$ cat config.mk
export PLATFORM = asap7
export DESIGN_NAME = gmii_tx_framer
export DESIGN_NICKNAME = d
export VERILOG_FILES = /design/src/rtl/gmii_tx_framer.sv
export SDC_FILE = /design/constraint.sdc
export NUM_CORES = 1
export LEC_CHECK = 0
export BUFFER_PORTS_ARGS = -buffer_cell BUFx2_ASAP7_75t_R
export CORE_MARGIN = 2
export CORE_UTILIZATION = 42
export CORNER = TC
export DETAILED_ROUTE_END_ITERATION = 7
export PLACE_DENSITY = 0.57
export SETUP_SLACK_MARGIN = 40.0
export SYNTH_ARGS = -nofsm -noshare
export SYNTH_HDL_FRONTEND = slang
export SYNTH_SLANG_ARGS = --single-unit
export TNS_END_PERCENT = 20
$ cat constraint.sdc
# times in ps, capacitances in fF
create_clock -name clk_125m -period 360 [get_ports clk_125m]
set_clock_uncertainty 15 [all_clocks]
set_input_delay 36 -clock clk_125m [delete_from_list [all_inputs] [get_ports clk_125m]]
set_output_delay 36 -clock clk_125m [all_outputs]
set_load 5 [all_outputs]
$ cat src/rtl/gmii_tx_framer.sv
// ---------------------------------------------------------------------------
// gmii_tx_framer
//
// Ethernet MAC transmit framer. Raw frame bytes (destination MAC through
// payload) arrive on a GMII-style in_txd/in_txdv pair, pass through a
// one-byte skid register into a small FIFO, and leave as a complete 802.3
// frame: 7 x 0x55 preamble, 0xD5 SFD, the buffered data, zero padding up to
// MIN_FRAME bytes, the FCS, then IFG idle cycles before the next frame.
//
// Optional feature macro: GMII_TX_FCS_EN
//   defined     -> CRC-32 logic present, 4 FCS bytes appended.
//   not defined -> no CRC logic, the frame ends after the data/pad bytes.
//
// Parameters:
//   FIFO_AW    FIFO address width, depth = 2**FIFO_AW entries of {last, data}
//   MIN_FRAME  minimum data+pad bytes before the FCS (0 disables padding)
//   IFG        idle cycles with gmii_txen low after a frame (must be >= 1)
//
// Ports:
//   clk_125m   in   GMII transmit clock
//   rst_n      in   asynchronous, active-low reset
//   in_txd     in   [7:0] payload byte, valid when in_txdv = 1
//   in_txdv    in   high for each valid byte; a contiguous run is one frame
//   gmii_txd   out  [7:0] framed byte to the RGMII TX stage
//   gmii_txen  out  transmit enable
//   gmii_txer  out  transmit error (underrun abort byte)
//   busy       out  framer not idle or FIFO holding data
//   ovf_err    out  sticky FIFO overflow flag, cleared only by reset
//   unf_err    out  sticky FIFO underrun flag, cleared only by reset
// ---------------------------------------------------------------------------
module gmii_tx_framer #(
  parameter int FIFO_AW   = 5,
  parameter int MIN_FRAME = 60,
  parameter int IFG       = 12
) (
  input  logic       clk_125m,
  input  logic       rst_n,
  input  logic [7:0] in_txd,
  input  logic       in_txdv,
  output logic [7:0] gmii_txd,
  output logic       gmii_txen,
  output logic       gmii_txer,
  output logic       busy,
  output logic       ovf_err,
  output logic       unf_err
);

  localparam int          DEPTH    = 1 << FIFO_AW;
  localparam logic [10:0] MIN_CNT  = 11'(MIN_FRAME);
  localparam int          GAP_W    = (IFG > 1) ? $clog2(IFG) : 1;
  localparam logic [GAP_W-1:0] GAP_LAST = GAP_W'(IFG - 1);

  typedef enum logic [2:0] {
    IDLE,
    PRE,
    SFD,
    DATA,
    PAD,
    FCS,
    GAP
  } state_t;

  state_t state;

  // -------------------------------------------------------------------------
  // Input skid register
  // -------------------------------------------------------------------------
  logic [7:0] skid_data;
  logic       skid_valid;

  always_ff @(posedge clk_125m or negedge rst_n) begin
    if (!rst_n) begin
      skid_data  <= 8'h00;
      skid_valid <= 1'b0;
    end else begin
      skid_valid <= in_txdv;
      if (in_txdv) begin
        skid_data <= in_txd;
      end
    end
  end

  // The held byte always leaves the skid register one cycle later: either
  // the next byte pushes it out (last=0) or in_txdv has dropped (last=1).
  logic       wr_req;
  logic [8:0] wr_entry;

  always_comb begin
    wr_req   = skid_valid;
    wr_entry = {~in_txdv, skid_data};
  end

  // -------------------------------------------------------------------------
  // FIFO
  // -------------------------------------------------------------------------
  logic [8:0]       mem [DEPTH];
  logic [FIFO_AW:0] wr_ptr;
  logic [FIFO_AW:0] rd_ptr;
  logic             fifo_empty;
  logic             fifo_full;
  logic             pop;
  logic             wr_accept;
  logic [8:0]       fifo_head;
  logic             cur_last;

  always_comb begin
    fifo_empty = (wr_ptr == rd_ptr);
    fifo_full  = (wr_ptr[FIFO_AW] != rd_ptr[FIFO_AW]) &&
                 (wr_ptr[FIFO_AW-1:0] == rd_ptr[FIFO_AW-1:0]);
    fifo_head  = mem[rd_ptr[FIFO_AW-1:0]];
  end

  // A pop happens whenever the framer needs the next data byte: on leaving
  // SFD, and in DATA until the entry marked last has been sent.
  always_comb begin
    pop = 1'b0;
    case (state)
      SFD:     pop = !fifo_empty;
      DATA:    pop = !cur_last && !fifo_empty;
      default: pop = 1'b0;
    endcase
  end

  // On a full FIFO a simultaneous read frees the slot being written.
  always_comb begin
    wr_accept = wr_req && (!fifo_full || pop);
  end

  always_ff @(posedge clk_125m) begin
    if (wr_accept) begin
      mem[wr_ptr[FIFO_AW-1:0]] <= wr_entry;
    end
  end

  always_ff @(posedge clk_125m or negedge rst_n) begin
    if (!rst_n) begin
      wr_ptr  <= '0;
      ovf_err <= 1'b0;
    end else begin
      if (wr_accept) begin
        wr_ptr <= wr_ptr + 1'b1;
      end
      if (wr_req && !wr_accept) begin
        ovf_err <= 1'b1;
      end
    end
  end

  // -------------------------------------------------------------------------
  // CRC-32 (reflected form of 0x04C11DB7)
  // -------------------------------------------------------------------------
`ifdef GMII_TX_FCS_EN
  logic [31:0] crc;
  logic [1:0]  fcs_cnt;

  function automatic logic [31:0] crc32_byte(input logic [31:0] crc_in,
                                             input logic [7:0]  din);
    logic [31:0] c;
    c = crc_in ^ {24'h000000, din};
    for (int i = 0; i < 8; i++) begin
      c = c[0] ? ((c >> 1) ^ 32'hEDB88320) : (c >> 1);
    end
    return c;
  endfunction
`endif

  // -------------------------------------------------------------------------
  // Framing FSM
  // -------------------------------------------------------------------------
  logic [2:0]       pre_cnt;
  logic [GAP_W-1:0] gap_cnt;
  logic [10:0]      byte_cnt;
  logic [10:0]      cnt_inc;

  always_comb begin
    cnt_inc = (byte_cnt == 11'h7FF) ? byte_cnt : byte_cnt + 11'd1;
  end

  // Outputs are loaded on the edge that enters a state, so each state's
  // registers describe the byte currently on the wire.
  always_ff @(posedge clk_125m or negedge rst_n) begin
    if (!rst_n) begin
      state     <= IDLE;
      pre_cnt   <= 3'd0;
      gap_cnt   <= '0;
      byte_cnt  <= 11'd0;
      cur_last  <= 1'b0;
      rd_ptr    <= '0;
      gmii_txd  <= 8'h00;
      gmii_txen <= 1'b0;
      gmii_txer <= 1'b0;
      unf_err   <= 1'b0;
`ifdef GMII_TX_FCS_EN
      crc       <= 32'hFFFFFFFF;
      fcs_cnt   <= 2'd0;
`endif
    end else begin
      if (pop) begin
        rd_ptr <= rd_ptr + 1'b1;
      end

      case (state)
        IDLE: begin
          gmii_txd  <= 8'h00;
          gmii_txen <= 1'b0;
          gmii_txer <= 1'b0;
          byte_cnt  <= 11'd0;
          if (!fifo_empty) begin
            state     <= PRE;
            gmii_txen <= 1'b1;
            gmii_txd  <= 8'h55;
            pre_cnt   <= 3'd0;
          end
        end

        PRE: begin
          cur_last <= 1'b0;
          if (pre_cnt == 3'd6) begin
            state    <= SFD;
            gmii_txd <= 8'hD5;
`ifdef GMII_TX_FCS_EN
            crc      <= 32'hFFFFFFFF;
`endif
          end else begin
            pre_cnt <= pre_cnt + 3'd1;
          end
        end

        // SFD, DATA and PAD all choose the next body byte: more data, a pad
        // byte, the end of the body, or an abort when data has run dry.
        SFD, DATA, PAD: begin
          if ((state == PAD) || (state == DATA && cur_last)) begin
            if (byte_cnt < MIN_CNT) begin
              state    <= PAD;
              gmii_txd <= 8'h00;
              byte_cnt <= cnt_inc;
`ifdef GMII_TX_FCS_EN
              crc      <= crc32_byte(crc, 8'h00);
`endif
            end else begin
`ifdef GMII_TX_FCS_EN
              state    <= FCS;
              gmii_txd <= ~crc[7:0];
              crc      <= {8'h00, crc[31:8]};
              fcs_cnt  <= 2'd0;
`else
              state     <= GAP;
              gmii_txen <= 1'b0;
              gmii_txd  <= 8'h00;
              gap_cnt   <= '0;
`endif
            end
          end else if (fifo_empty) begin
            // Underrun: one abort byte with txer, then straight to the gap.
            state     <= GAP;
            gmii_txd  <= 8'h00;
            gmii_txer <= 1'b1;
            unf_err   <= 1'b1;
            gap_cnt   <= '0;
          end else begin
            state    <= DATA;
            gmii_txd <= fifo_head[7:0];
            cur_last <= fifo_head[8];
            byte_cnt <= cnt_inc;
`ifdef GMII_TX_FCS_EN
            crc      <= crc32_byte(crc, fifo_head[7:0]);
`endif
          end
        end

`ifdef GMII_TX_FCS_EN
        FCS: begin
          if (fcs_cnt == 2'd3) begin
            state     <= GAP;
            gmii_txen <= 1'b0;
            gmii_txd  <= 8'h00;
            gap_cnt   <= '0;
          end else begin
            gmii_txd <= ~crc[7:0];
            crc      <= {8'h00, crc[31:8]};
            fcs_cnt  <= fcs_cnt + 2'd1;
          end
        end
`endif

        // The gap counts only cycles with txen low; the first GAP cycle after
        // an underrun still carries the abort byte. A waiting frame starts
        // its preamble directly so the gap is exactly IFG cycles.
        GAP: begin
          gmii_txen <= 1'b0;
          gmii_txer <= 1'b0;
          gmii_txd  <= 8'h00;
          if (gmii_txen) begin
            gap_cnt <= '0;
          end else if (gap_cnt == GAP_LAST) begin
            byte_cnt <= 11'd0;
            if (!fifo_empty) begin
              state     <= PRE;
              gmii_txen <= 1'b1;
              gmii_txd  <= 8'h55;
              pre_cnt   <= 3'd0;
            end else begin
              state <= IDLE;
            end
          end else begin
            gap_cnt <= gap_cnt + 1'b1;
          end
        end

        default: begin
          state     <= IDLE;
          gmii_txen <= 1'b0;
          gmii_txer <= 1'b0;
          gmii_txd  <= 8'h00;
        end
      endcase
    end
  end

  // Includes the skid register so a frame just arriving already shows busy.
  always_ff @(posedge clk_125m or negedge rst_n) begin
    if (!rst_n) begin
      busy <= 1'b0;
    end else begin
      busy <= (state != IDLE) || !fifo_empty || skid_valid;
    end
  end

endmodule

==> results of run 1 <==
-- critical path: cells and delay by family, from the launching register on --
| family | cells | cell delay (ps) |
|---|---|---|
| xor+xnor | 1 | 35 |
| flops | 1 | 68 |
| compound gates | 2 | 70 |
| simple gates | 3 | 78 |
| buf+inv | 2 | 54 |
-- power by group through the flow --
| stage | clock network, mW | registers [mW] | logic [mW] |
|---|---|---|---|
| global placement | 0 | 2.36 | 2.63 |
| global route | 0.946 | 2.34 | 3.07 |
| CTS | 0.912 | 2.32 | 2.90 |
| floorplan | 0 | 2.32 | 2.22 |
| detailed placement | 0 | 2.36 | 2.64 |
| finish | 0.906 | 2.32 | 2.96 |
-- kinds of logic after synthesis --
family,count (synthesis),share of synthesized area [%]
XOR/XNOR,23,1.50
flip-flops,344,42.6
AO/OA/AOI/OAI,585,26.3
buffers and inverters,256,6.76
other,1,0.0177
AND/OR/NAND/NOR,626,22.8
-- state kept, by name, indices dropped and copies added, names as in the netlist, 4 cells and up --
signal     cells
byte_cnt      11
gap_cnt        4
gmii_txd       8
mem          288
rd_ptr         6
skid_data      8
wr_ptr         6
-- synthesized netlist by cell type (all sizes together) --
| cell | count |
|---|---|
| AO31 | 1 |
| AND5 | 6 |
| AO33 | 10 |
| OA33 | 18 |
| AO32 | 7 |
| NAND3 | 2 |
| TIEHI | 1 |
| AO221 | 2 |
| INV | 116 |
| OAI21 | 5 |
| NOR2 | 26 |
| AOI22 | 33 |
| XOR2 | 5 |
| AND3 | 174 |
| OA31 | 1 |
| DFFASRHQN | 56 |
| OR5 | 2 |
| AND2 | 144 |
| BUF | 140 |
| DFFHQN | 288 |
| OR3 | 12 |
| AND4 | 9 |
| OA21 | 117 |
| NAND2 | 229 |
| AO21 | 129 |
| OR2 | 13 |
| OR4 | 9 |
| XNOR2 | 18 |
| AOI21 | 184 |
| OA211 | 76 |
| AOI211 | 2 |
-- metal layers --
layer | up-vias | global-route usage, % | part of all wire (%)
M1 | 6645 | - | -
M5 | 2 | 1.16 | 1.6
M4 | 92 | 2.19 | 11
M2 | 10200 | 23.1 | 39
M3 | 1135 | 19.5 | 48
M7 | - | 0 | 0
M6 | 0 | 0 | 0
-- placed cells by master (no fill, tap or decap), types with 3 or more instances in the layout --
cell / netlist / layout
AND2x4: 5 / 10
BUFx6f: 8 / 41
AND3x4: 1 / 3
BUFx8: 0 / 4
NAND2x1: 225 / 201
TIEHIx1: 1 / 56
DFFHQNx1: 288 / 288
AND2x2: 139 / 134
OR3x1: 12 / 11
XOR2x2: 5 / 5
AOI22x1: 33 / 33
BUFx3: 47 / 122
OR4x1: 9 / 9
DFFASRHQNx1: 56 / 56
OA211x2: 76 / 76
NAND2x2: 4 / 28
BUFx16f: 0 / 19
OA21x2: 117 / 117
OR2x2: 13 / 13
INVx1: 114 / 112
OAI21x1: 5 / 5
BUFx2: 82 / 62
NOR2x1: 26 / 24
OA33x2: 18 / 18
AO21x1: 129 / 129
AND4x1: 9 / 8
XNOR2x2: 17 / 17
AND5x1: 5 / 4
AOI21x1: 184 / 184
AND3x1: 170 / 169
INVx2: 2 / 3
AO32x1: 7 / 7
BUFx4f: 3 / 9
AND3x2: 3 / 3
AO33x2: 10 / 10
BUFx12f: 0 / 25
-- per-stage QoR --
step,hold slack [ps],total power [mW],cells
floorplan,-0.163,4.54,1890
global placement,36.3,4.99,2078
detailed placement,36.9,5.00,2078
CTS,3.97,6.13,2211
global route,6.58,6.35,2224
finish,7.82,6.19,2224
-- what timing repair did --
action / CTS / global route
hold endpoints to repair: 42 / 0
gates resized for setup: 136 / 19
setup endpoints to repair: 297 / 317
setup buffers: 44 / 10
gates cloned: 14 / 3
hold buffers: 37 / 0
pin swaps: 36 / 14
-- final cells by class --
cell class,count,area [um^2],share of cell area [%]
tap,178,5.19,1.83
sequential,344,105,37.1
inverter,116,5.26,1.86
tie,56,2.45,0.864
multi-input combinational,1235,127,44.9
clock buffer,31,8.11,2.86
timing repair buffer,257,29.0,10.2
clock inverter,7,0.948,0.334
-- final timing paths --
path                                        from                        to  cells past startpoint
max in group asynchronous                  rst_n    gap_cnt[1]$_DFFE_PN0P_                      5
max reg2reg                rd_ptr[4]$_DFFE_PN0P_      mem[15][1]$_DFFE_PP_                      8
max                        rd_ptr[4]$_DFFE_PN0P_      mem[15][1]$_DFFE_PP_                      8
min                                        rst_n   gmii_txd[7]$_DFFE_PN0P_                      6
min in group clk_125m                    in_txdv  skid_data[2]$_DFFE_PN0P_                      5
min reg2reg                 mem[28][6]$_DFFE_PP_      mem[28][6]$_DFFE_PP_                      1
==> summary.txt, run 1 <==
Power
  • Clk pwr share: 14.7%
  • Seq pwr share: 37.4%
  • Switching share of power: 36.1%
  • Cell Int Power: 3.95 mW
  • Switch Pwr: 2.24 mW
  • P per Cell Area: 21800 nW/um^2
  • Leak: 260 nW
  • Peak VDD IR: 6.41 mV
  • Combinational power share: 47.9%

Clock tree
  • CTS sink cnt: 344
  • Worst-skew pair later-pin latency: 95 ps
  • Total CTS buffers: 21
  • Root Buffer: BUFx8
  • Clk pin slew, worst setup/hold paths: 18 ps
  • Clock Tree Buf Depth: 3
  • CTS tree: done
  • Htree depth: 1

Critical path
  • CP peak stage delay: 68 ps
  • Worst path slowest cell: DFFASRHQNx1
  • Startpoint type of the worst setup path: flop
  • Worst Path Max Fanout: 14
  • Critical Path AT: 413 ps
  • Reg2Reg Setup Slack: 10 ps
  • Critical Setup Path Class: reg -> reg
  • Setup crit end kind: flop
  • Worst endpoint required time: 422 ps
  • Crit path cell chain: XOR2x2 > OR4x1 > OA31x2 > BUFx12f > AND3x1 > BUFx6f > NAND2x1 > OA21x2

Place
  • Pre-CTS setup slack: -2.80 ps
  • Post-DP Area: 257 um^2
  • PortBufs: 23
  • RD Place Congestion: 0.604
  • Detailed placement HPWL: 4310 um

Routing
  • Initial DRC count: 473
  • Vias per std cell: 8.13
  • Routed vias: 18100
  • WL/cell: 2.95 um
  • M3 WL: 3180 um
  • Antenna Violating Nets Remaining: 0
  • M4 wire len: 715 um
  • DR DRC count: 0
  • DRT Pass-1 Iters: 4
  • WL final: 6560 um
  • Post-route M2 wirelength: 2560 um

Floorplanning
  • Initial Util: 42.5%
  • Core area: 581 um^2
  • Number of cell rows: 89
  • Die X-Extent: 28.3 um
  • Die area: 798 um^2
  • I/O pins: 24
  • DIE HEIGHT: 28.3 um

Yosys
  • Post-synthesis sequential area ratio: 42.6%
  • #FFs+latches synth: 344
  • Yosys cell types: 42
  • Area leader, netlist: DFFHQNx1
  • Top post-synthesis cells by area: DFFHQNx1 (34%), AOI21x1 (8.7%), DFFASRHQNx1 (8.6%)
  • Post-Syn Instances: 1835
  • Warning count from the yosys run: 1
  • Synthesized area: 247 um^2
  • Share of the synthesized area in the top cell type: 34.0%
  • Mapped Avg Cell Area: 0.135 um^2

Run status
  • Outcome: complete, no violations

Global routing
  • Grt total ovfl: 0
  • Vias in the first global route: 15700
  • Gr usage total: 9.51%
  • Largest net degree at the start of global routing: 69
  • Global-route wire length before repair: 9530 um

STA
  • Max Slew Vio Count: 0
  • Worst slew pin tran: 158 ps
  • Setup violators final: 0
  • Final hold viol count: 0
  • Fin crit share: 97.2%
  • Slew headroom: 50.6%
  • Setup_tns: 0 ps
  • Max frequency: 2860 MHz
  • Minimum clock period: 350 ps
  • Final setup margin: 9.92 ps
  • Unrepaired setup endpoints after global routing: yes

Final layout
  • Fillers: 2904
  • Utilization after layout: 48.8%
  • Final #Nets: 2042
  • Share of cells above drive strength 1: 36.3%
  • Ant diodes: 0
  • Fin area: 283 um^2
  • Area Overhead vs Synth: 14.8%

Flow run
  • # Max-Cap Violations: 0

Hold path
  • Worst Hold Class: in -> async
No activity file was read; power rests on OpenSTA's default activity.
==> inputs of run 2 (changes only) <==
--- a/config.mk
+++ b/config.mk
@@ -11,6 +11,7 @@
 export CORNER = TC
 export DETAILED_ROUTE_END_ITERATION = 7
 export PLACE_DENSITY = 0.57
+export REMOVE_ABC_BUFFERS = 1
 export SETUP_SLACK_MARGIN = 40.0
 export SYNTH_ARGS = -nofsm -noshare
 export SYNTH_HDL_FRONTEND = slang
==> run 2 against run 1 <==
The flow now finishes with violations (negative setup slack). Worst setup slack lost 11 ps. Largest power group unchanged. Sequential cell count is the same. Clock power is 3.9% higher. First-iteration DRC count down 5.3%. Critical path type unchanged. Final area increased by 0.70%. Critical endpoint is now gmii_txd[7]$_DFFE_PN0P_. Core utilization rose by 0.34 points.
==> summary.txt, run 2 (same netlist as run 1, synthesis figures left out) <==
Run status
  • Outcome: complete, but fails checks
  • Failing checks: negative setup slack

Routing
  • Antenna Violating Nets Remaining: 0 (unchanged)
  • Post-route M2 wirelength: 2760 um (+7.9%)
  • M3 WL: 3270 um (+2.7%)
  • M4 wire len: 572 um (-20%)
  • Routed vias: 18200 (+0.51%)
  • DR DRC count: 0 (unchanged)
  • DRT Pass-1 Iters: 4 (unchanged)
  • Vias per std cell: 8.16 (+0.37%)
  • WL final: 6720 um (+2.5%)
  • WL/cell: 3.02 um (+2.3%)
  • Initial DRC count: 448 (-5.3%)

STA
  • Max frequency: 2770 MHz (-3.0%)
  • Setup violators final: 1 (+1)
  • Unrepaired setup endpoints after global routing: yes
  • Fin Hold WS: 6.41 ps (-1.41 ps)
  • Fin crit share: 100% (+3.0 points)
  • Final setup margin: -0.882 ps (-10.8 ps)
  • Worst slew pin tran: 171 ps (+13.0 ps)
  • Slew headroom: 46.5% (-4.1 points)
  • Final hold viol count: 0 (unchanged)
  • Max Slew Vio Count: 0 (unchanged)
  • Minimum clock period: 361 ps (+10.8 ps)

Final layout
  • Area Overhead vs Synth: 15.6%
  • Share of cells above drive strength 1: 35.8% (-0.44 points)
  • Max reg flops: 288 (unchanged)
  • Fin area: 285 um^2 (+0.70%)
  • Most frequent cells in the layout: DFFHQNx1 (288), NAND2x1 (210), AOI21x1 (184)
  • Leading cell type in the layout, fill and taps excluded: DFFHQNx1
  • Ant diodes: 0 (unchanged)
  • Final #Nets: 2046 (+0.20%)

Place
  • Detailed placement HPWL: 4300 um (-0.28%)
  • Post-DP Area: 257 um^2 (about the same)
  • PortBufs: 23 (unchanged)
  • RD Place Congestion: 0.596 (-1.3%)

Clock tree
  • CTS tree: done
  • Htree depth: 1 (unchanged)
  • Root Buffer: BUFx8
  • Total CTS buffers: 21 (unchanged)
  • Clk pin slew, worst setup/hold paths: 18 ps (about the same)
  • CTS sink cnt: 344 (unchanged)
  • Worst-skew pair later-pin latency: 93 ps (-2 ps)
  • Clock Tree Buf Depth: 3 (unchanged)

Critical path
  • Worst R2R Path Depth: 7 (-1)
  • Worst endpoint required time: 419 ps (-3 ps)
  • R2r endpoint: gmii_txd[7]$_DFFE_PN0P_
  • Worst r2r src: rd_ptr[1]$_DFFE_PN0P_
  • Startpoint type of the worst setup path: flop
  • Worst Path Max Fanout: 60 (+46)
  • Critical Setup Path Class: reg -> reg
  • Setup crit end kind: flop
  • Critical Path AT: 420 ps (+7 ps)
  • Reg2Reg Setup Slack: -0.9 ps (-11 ps)

Hold path
  • Hold EP: skid_valid$_DFF_PN0_
  • Cell depth of the worst min-delay path: 4
  • Hold path startpoint: in_txdv
  • Worst Hold Class: in -> reg

Power
  • P per Cell Area: 21800 nW/um^2 (-0.14%)
  • Switch Pwr: 2.25 mW (+0.71%)
  • Cell Int Power: 3.97 mW (+0.48%)
  • Peak VDD IR: 5.81 mV (-9.5%)
  • Combinational power share: 47.5% (-0.4 points)
  • Leak: 263 nW (+1.3%)
  • Clk pwr share: 15.1% (+0.4 points)
  • Switching share of power: 36.2% (+0.053 points)
  • Seq pwr share: 37.4% (about the same)
  • Power Total: 6.22 mW (+0.56%)

Floorplanning
  • DIE HEIGHT: 28.3 um (unchanged)
  • Core area: 581 um^2 (unchanged)
  • I/O pins: 24 (unchanged)
  • Die X-Extent: 28.3 um (unchanged)
  • Initial Util: 42.5% (unchanged)
  • Number of cell rows: 89 (unchanged)
  • Die area: 798 um^2 (unchanged)

Flow run
  • # Max-Cap Violations: 0 (unchanged)

Global routing
  • Vias in the first global route: 15800 (+0.57%)
  • Grt total ovfl: 0 (unchanged)
  • Global-route wire length before repair: 9720 um (+2.0%)
  • Largest net degree at the start of global routing: 61 (-12%)
  • Gr usage total: 9.75% (+0.25 points)
[run 2: cell types whose count changed in the layout (fill, tap and decap cells not counted), sizes merged]
cell	before	now
INV	122	123
NAND2	229	230
CKINVDC	1	2
[run 2: worst max-delay path by stage]
stage	startpoint	endpoint	slack (ps)
2_1_floorplan	rd_ptr[1]$_DFFE_PN0P_	mem[0][2]$_DFFE_PP_	-700
3_3_place_gp	rd_ptr[0]$_DFFE_PN0P_	cur_last$_DFFE_PN0P_	-16
3_5_place_dp	rd_ptr[0]$_DFFE_PN0P_	cur_last$_DFFE_PN0P_	-21
4_1_cts	wr_ptr[4]$_DFFE_PN0P_	byte_cnt[4]$_DFFE_PN0P_	9
5_1_grt	wr_ptr[4]$_DFFE_PN0P_	mem[23][1]$_DFFE_PP_	-0.5
6_report	rd_ptr[1]$_DFFE_PN0P_	gmii_txd[7]$_DFFE_PN0P_	-0.9
[run 2: layout make-up]
| type | count | area, um^2 |
|---|---|---|
| clock buffers | 29 | 8.31 |
| clock inverters | 8 | 1.24 |
| fillers | 2841 | 296 |
| inverters | 116 | 5.26 |
| multi-input cells | 1236 | 126 |
| flip-flops and latches | 344 | 105 |
| well taps | 178 | 5.19 |
| tie cells | 56 | 2.45 |
| repair buffers | 259 | 31.2 |
| repair inverters | 1 | 0.190 |
[run 2: repair_timing]
| item | CTS | global route |
|---|---|---|
| endpoints found under the setup margin | 296 | 318 |
| pin swaps | 24 | 6 |
| hold buffers | 37 | 0 |
| hold endpoints to repair | 44 | 0 |
| setup buffers | 30 | 12 |
| gates resized for setup | 134 | 52 |
| cloned | 23 | 5 |
[run 2: worst max-delay path, cell delays in order (launching register included)]
cell	delay, ps
DFFASRHQNx1	71
BUFx6f	30
BUFx16f	29
OA211x2	66
AOI211x1	23
OA33x2	33
AND3x1	24
AO221x1	20
[run 2: layer usage]
layer / part of all wire (%) / GRT usage [%] / vias to the layer above
M7: 0 / 0 / -
M6: 0.030 / 0 / 0
M5: 1.8 / 1.31 / 2
M4: 8.5 / 1.52 / 90
M3: 49 / 20.0 / 987
M2: 41 / 24.3 / 10400
M1: - / - / 6652
[run 2: power by group through the flow]
stage / clock network, mW / logic [mW] / registers [mW]
floorplan: 0 / 1.92 / 2.47
CTS: 0.943 / 2.90 / 2.33
detailed placement: 0 / 2.62 / 2.37
global route: 0.974 / 3.05 / 2.35
global placement: 0 / 2.61 / 2.37
finish: 0.941 / 2.96 / 2.32
[run 2: stage by stage]
stage | setup WS [ps] | setup TNS, ps | utilization [%] | cells
6_report | -0.882 | -0.882 | 49.1 | 2227
3_5_place_dp | -20.6 | -140 | 44.2 | 2083
5_1_grt | -0.457 | -1.28 | 49.1 | 2227
2_1_floorplan | -700 | -207424 | - | 1750
3_3_place_gp | -15.8 | -83.7 | 44.2 | 2083
4_1_cts | 8.57 | 0 | 48.4 | 2210
==> inputs of run 3 (changes only) <==
--- a/config.mk
+++ b/config.mk
@@ -6,11 +6,14 @@
 export NUM_CORES = 1
 export LEC_CHECK = 0
 export BUFFER_PORTS_ARGS = -buffer_cell BUFx2_ASAP7_75t_R
+export CELL_PAD_IN_SITES_DETAIL_PLACEMENT = 1
+export CELL_PAD_IN_SITES_GLOBAL_PLACEMENT = 2
+export CORE_ASPECT_RATIO = 0.8
 export CORE_MARGIN = 2
 export CORE_UTILIZATION = 42
 export CORNER = TC
 export DETAILED_ROUTE_END_ITERATION = 7
-export PLACE_DENSITY = 0.57
+export PLACE_DENSITY = 0.78
 export REMOVE_ABC_BUFFERS = 1
 export SETUP_SLACK_MARGIN = 40.0
 export SYNTH_ARGS = -nofsm -noshare
==> run 3 against run 2 <==
The flow now finishes without violations. Sequential power barely moved. Non-clock buffer count fell by 4. Final area fell by 1.1%. First-iteration DRC count fell by 7.6%. Global-route usage rose by 0.092 points. Sequential cell count did not move. Worst hold slack improved by 4.3 ps. Clock power fell by 10%. Critical path depth rose by 1. Largest cell class unchanged. Largest power group unchanged.
==> summary.txt, run 3 (same netlist as run 1, synthesis figures left out) <==
Floorplanning
  • DIE HEIGHT: 25.7 um (-9.1%)
  • Initial Util: 42.8% (+0.31 points)
  • I/O pins: 24 (unchanged)
  • Number of cell rows: 79 (-11%)
  • Die area: 799 um^2 (+0.15%)
  • Die X-Extent: 31.1 um (+10%)
  • Core area: 577 um^2 (-0.73%)

STA
  • Max frequency: 2830 MHz (+2.3%)
  • Fin Hold WS: 10.7 ps (+4.26 ps)
  • Unrepaired setup endpoints after global routing: yes
  • Setup violators final: 0 (-1)
  • Fin crit share: 98.0% (-2.2 points)
  • Max Slew Vio Count: 0 (unchanged)
  • Minimum clock period: 353 ps (-8.02 ps)
  • Final hold viol count: 0 (unchanged)
  • Slew headroom: 42.0% (-4.6 points)
  • Worst slew pin tran: 186 ps (+14.6 ps)

Critical path
  • Critical Path AT: 406 ps (-14 ps)
  • R2r endpoint: gmii_txd[4]$_DFFE_PN0P_
  • Worst r2r src: rd_ptr[0]$_DFFE_PN0P_
  • Crit path from: rd_ptr[0]$_DFFE_PN0P_
  • Reg2Reg Setup Slack: 7 ps (+8 ps)
  • Worst endpoint required time: 413 ps (-6 ps)
  • Worst Path Max Fanout: 31 (-48%)
  • Startpoint type of the worst setup path: flop
  • Critical Setup Path Class: reg -> reg
  • CP Capture Point: gmii_txd[4]$_DFFE_PN0P_
  • Worst R2R Path Depth: 8 (+1)
  • Setup crit end kind: flop

Global routing
  • M3 usage: 19.4% (-0.67 points)
  • Top Usage Layer GRT: M2
  • Global-route wire length before repair: 9920 um (+2.0%)
  • Gr usage total: 9.85% (+0.092 points)
  • Grt total ovfl: 0 (unchanged)
  • Largest net degree at the start of global routing: 35 (-43%)
  • Global Route M2 Usage: 25.6% (+1.4 points)
  • Vias in the first global route: 16000 (+1.4%)
  • M4 Use GR: 1.90% (+0.39 points)

Power
  • Leak: 257 nW (-2.3%)
  • P per Cell Area: 21600 nW/um^2 (-0.90%)
  • Power Total: 6.10 mW (-2.0%)
  • Cell Int Power: 3.85 mW (-3.1%)
  • Clk pwr share: 13.9% (-1.2 points)
  • Seq pwr share: 38.1% (+0.7 points)
  • Peak VDD IR: 9.83 mV (+69%)
  • Switching share of power: 36.9% (+0.75 points)
  • Switch Pwr: 2.25 mW (about the same)
  • Combinational power share: 48.0% (+0.5 points)

Final layout
  • Ant diodes: 0 (unchanged)
  • Leading cell type in the layout, fill and taps excluded: DFFHQNx1
  • Most frequent cells in the layout: DFFHQNx1 (288), NAND2x1 (202), AOI21x1 (184)
  • Share of cells above drive strength 1: 36.1% (+0.25 points)
  • Area Overhead vs Synth: 14.3%
  • Max reg flops: 288 (unchanged)
  • Final #Nets: 2040 (-0.29%)

Clock tree
  • Worst-skew pair later-pin latency: 96 ps (+3 ps)
  • Htree depth: 1 (unchanged)
  • Clk pin slew, worst setup/hold paths: 21 ps (+2 ps)
  • CTS tree: done
  • Clock Tree Buf Depth: 3 (unchanged)
  • CTS sink cnt: 344 (unchanged)
  • Total CTS buffers: 20 (-4.8%)
  • Root Buffer: BUFx8

Place
  • PortBufs: 23 (unchanged)
  • RD Place Congestion: 0.585 (-1.9%)
  • Detailed placement HPWL: 4570 um (+6.3%)

Flow run
  • # Max-Cap Violations: 0 (unchanged)

Routing
  • Antenna Violating Nets Remaining: 0 (unchanged)
  • WL final: 6890 um (+2.5%)
  • Vias per std cell: 8.21 (+0.57%)
  • WL/cell: 3.07 um (+1.8%)
  • DR DRC count: 0 (unchanged)
  • DRT Pass-1 Iters: 4 (unchanged)
  • Initial DRC count: 414 (-7.6%)
  • Routed vias: 18400 (+1.2%)

Hold path
  • Worst Hold Class: in -> async

Run status
  • Outcome: complete, no violations
-- run 3: changes by cell type in the layout (fill, tap and decap cells not counted), moves of 4 or more --
cell,before,now
AND2x4,5,20
BUFx12f,33,16
BUFx8,3,7
BUFx6f,42,38
BUFx16f,22,18
NAND2x1,210,202
AND2x2,139,124
BUFx3,111,126
NAND2x2,20,27
-- run 3: cell type report --
type | instances | area [um^2]
Clock inverter | 9 | 1.08
Multi-Input combinational cell | 1236 | 128
Clock buffer | 27 | 7.00
Timing Repair Buffer | 255 | 27.4
Sequential cell | 344 | 105
Inverter | 116 | 5.21
Tap cell | 198 | 5.77
Fill cell | 3700 | 295
Tie cell | 56 | 2.45
-- run 3: how the worst min path moves through the flow --
stage,startpoint,end,cells past startpoint
3_5_place_dp,mem[28][4]$_DFFE_PP_,mem[28][4]$_DFFE_PP_,1
2_1_floorplan,rst_n,busy$_DFF_PN0_,0
4_1_cts,in_txd[2],skid_data[2]$_DFFE_PN0P_,6
3_3_place_gp,mem[28][4]$_DFFE_PP_,mem[28][4]$_DFFE_PP_,1
6_report,rst_n,wr_ptr[3]$_DFFE_PN0P_,6
5_1_grt,in_txd[6],skid_data[6]$_DFFE_PN0P_,6
-- run 3: layer usage --
| metal | vias to the layer above | wire length (um) |
|---|---|---|
| M2 | 10700 | 2880 |
| M7 | - | 0 |
| M6 | 0 | 0 |
| M4 | 79 | 652 |
| M5 | 0 | 92 |
| M3 | 994 | 3270 |
| M1 | 6643 | - |
-- run 3: stage by stage --
stage                     std cells  instance area (um^2)  TNS (ps)  util [%]  worst slack (ps)
after CTS                      2223                   278         0      48.3              15.7
after detailed placement       2112                   259  -0.00414      44.9          -0.00414
final                          2241                   282         0      48.9              7.14
after global routing           2241                   282         0      48.9              3.72
after floorplan                1750                   238   -207424         -              -700
after global placement         2112                   259         0      44.9              2.16
-- run 3: repair_timing --
action,CTS,global route
endpoints found under the setup margin,296,315
pin swaps,15,15
gates resized for setup,83,48
hold buffers,37,0
endpoints found under the hold margin,44,0
cloned,9,5
setup buffers,29,13
-- run 3: power groups by stage --
stage                     Clock, mW  Sequential, mW  Combinational, mW
after global placement            0            2.36               2.68
after detailed placement          0            2.37               2.70
after CTS                     0.850            2.33               2.86
final                         0.846            2.32               2.93
after global routing          0.882            2.35               3.03
after floorplan                   0            2.47               1.92
-- run 3: worst max-delay path: stages, from the launching register on --
cell and delay, ps:
DFFASRHQNx1 76, BUFx6f 38, BUFx10 33, AND2x2 30, AO21x1 25, AOI22x1 16, AO33x2 35, OR2x2 21
AO32x1 25
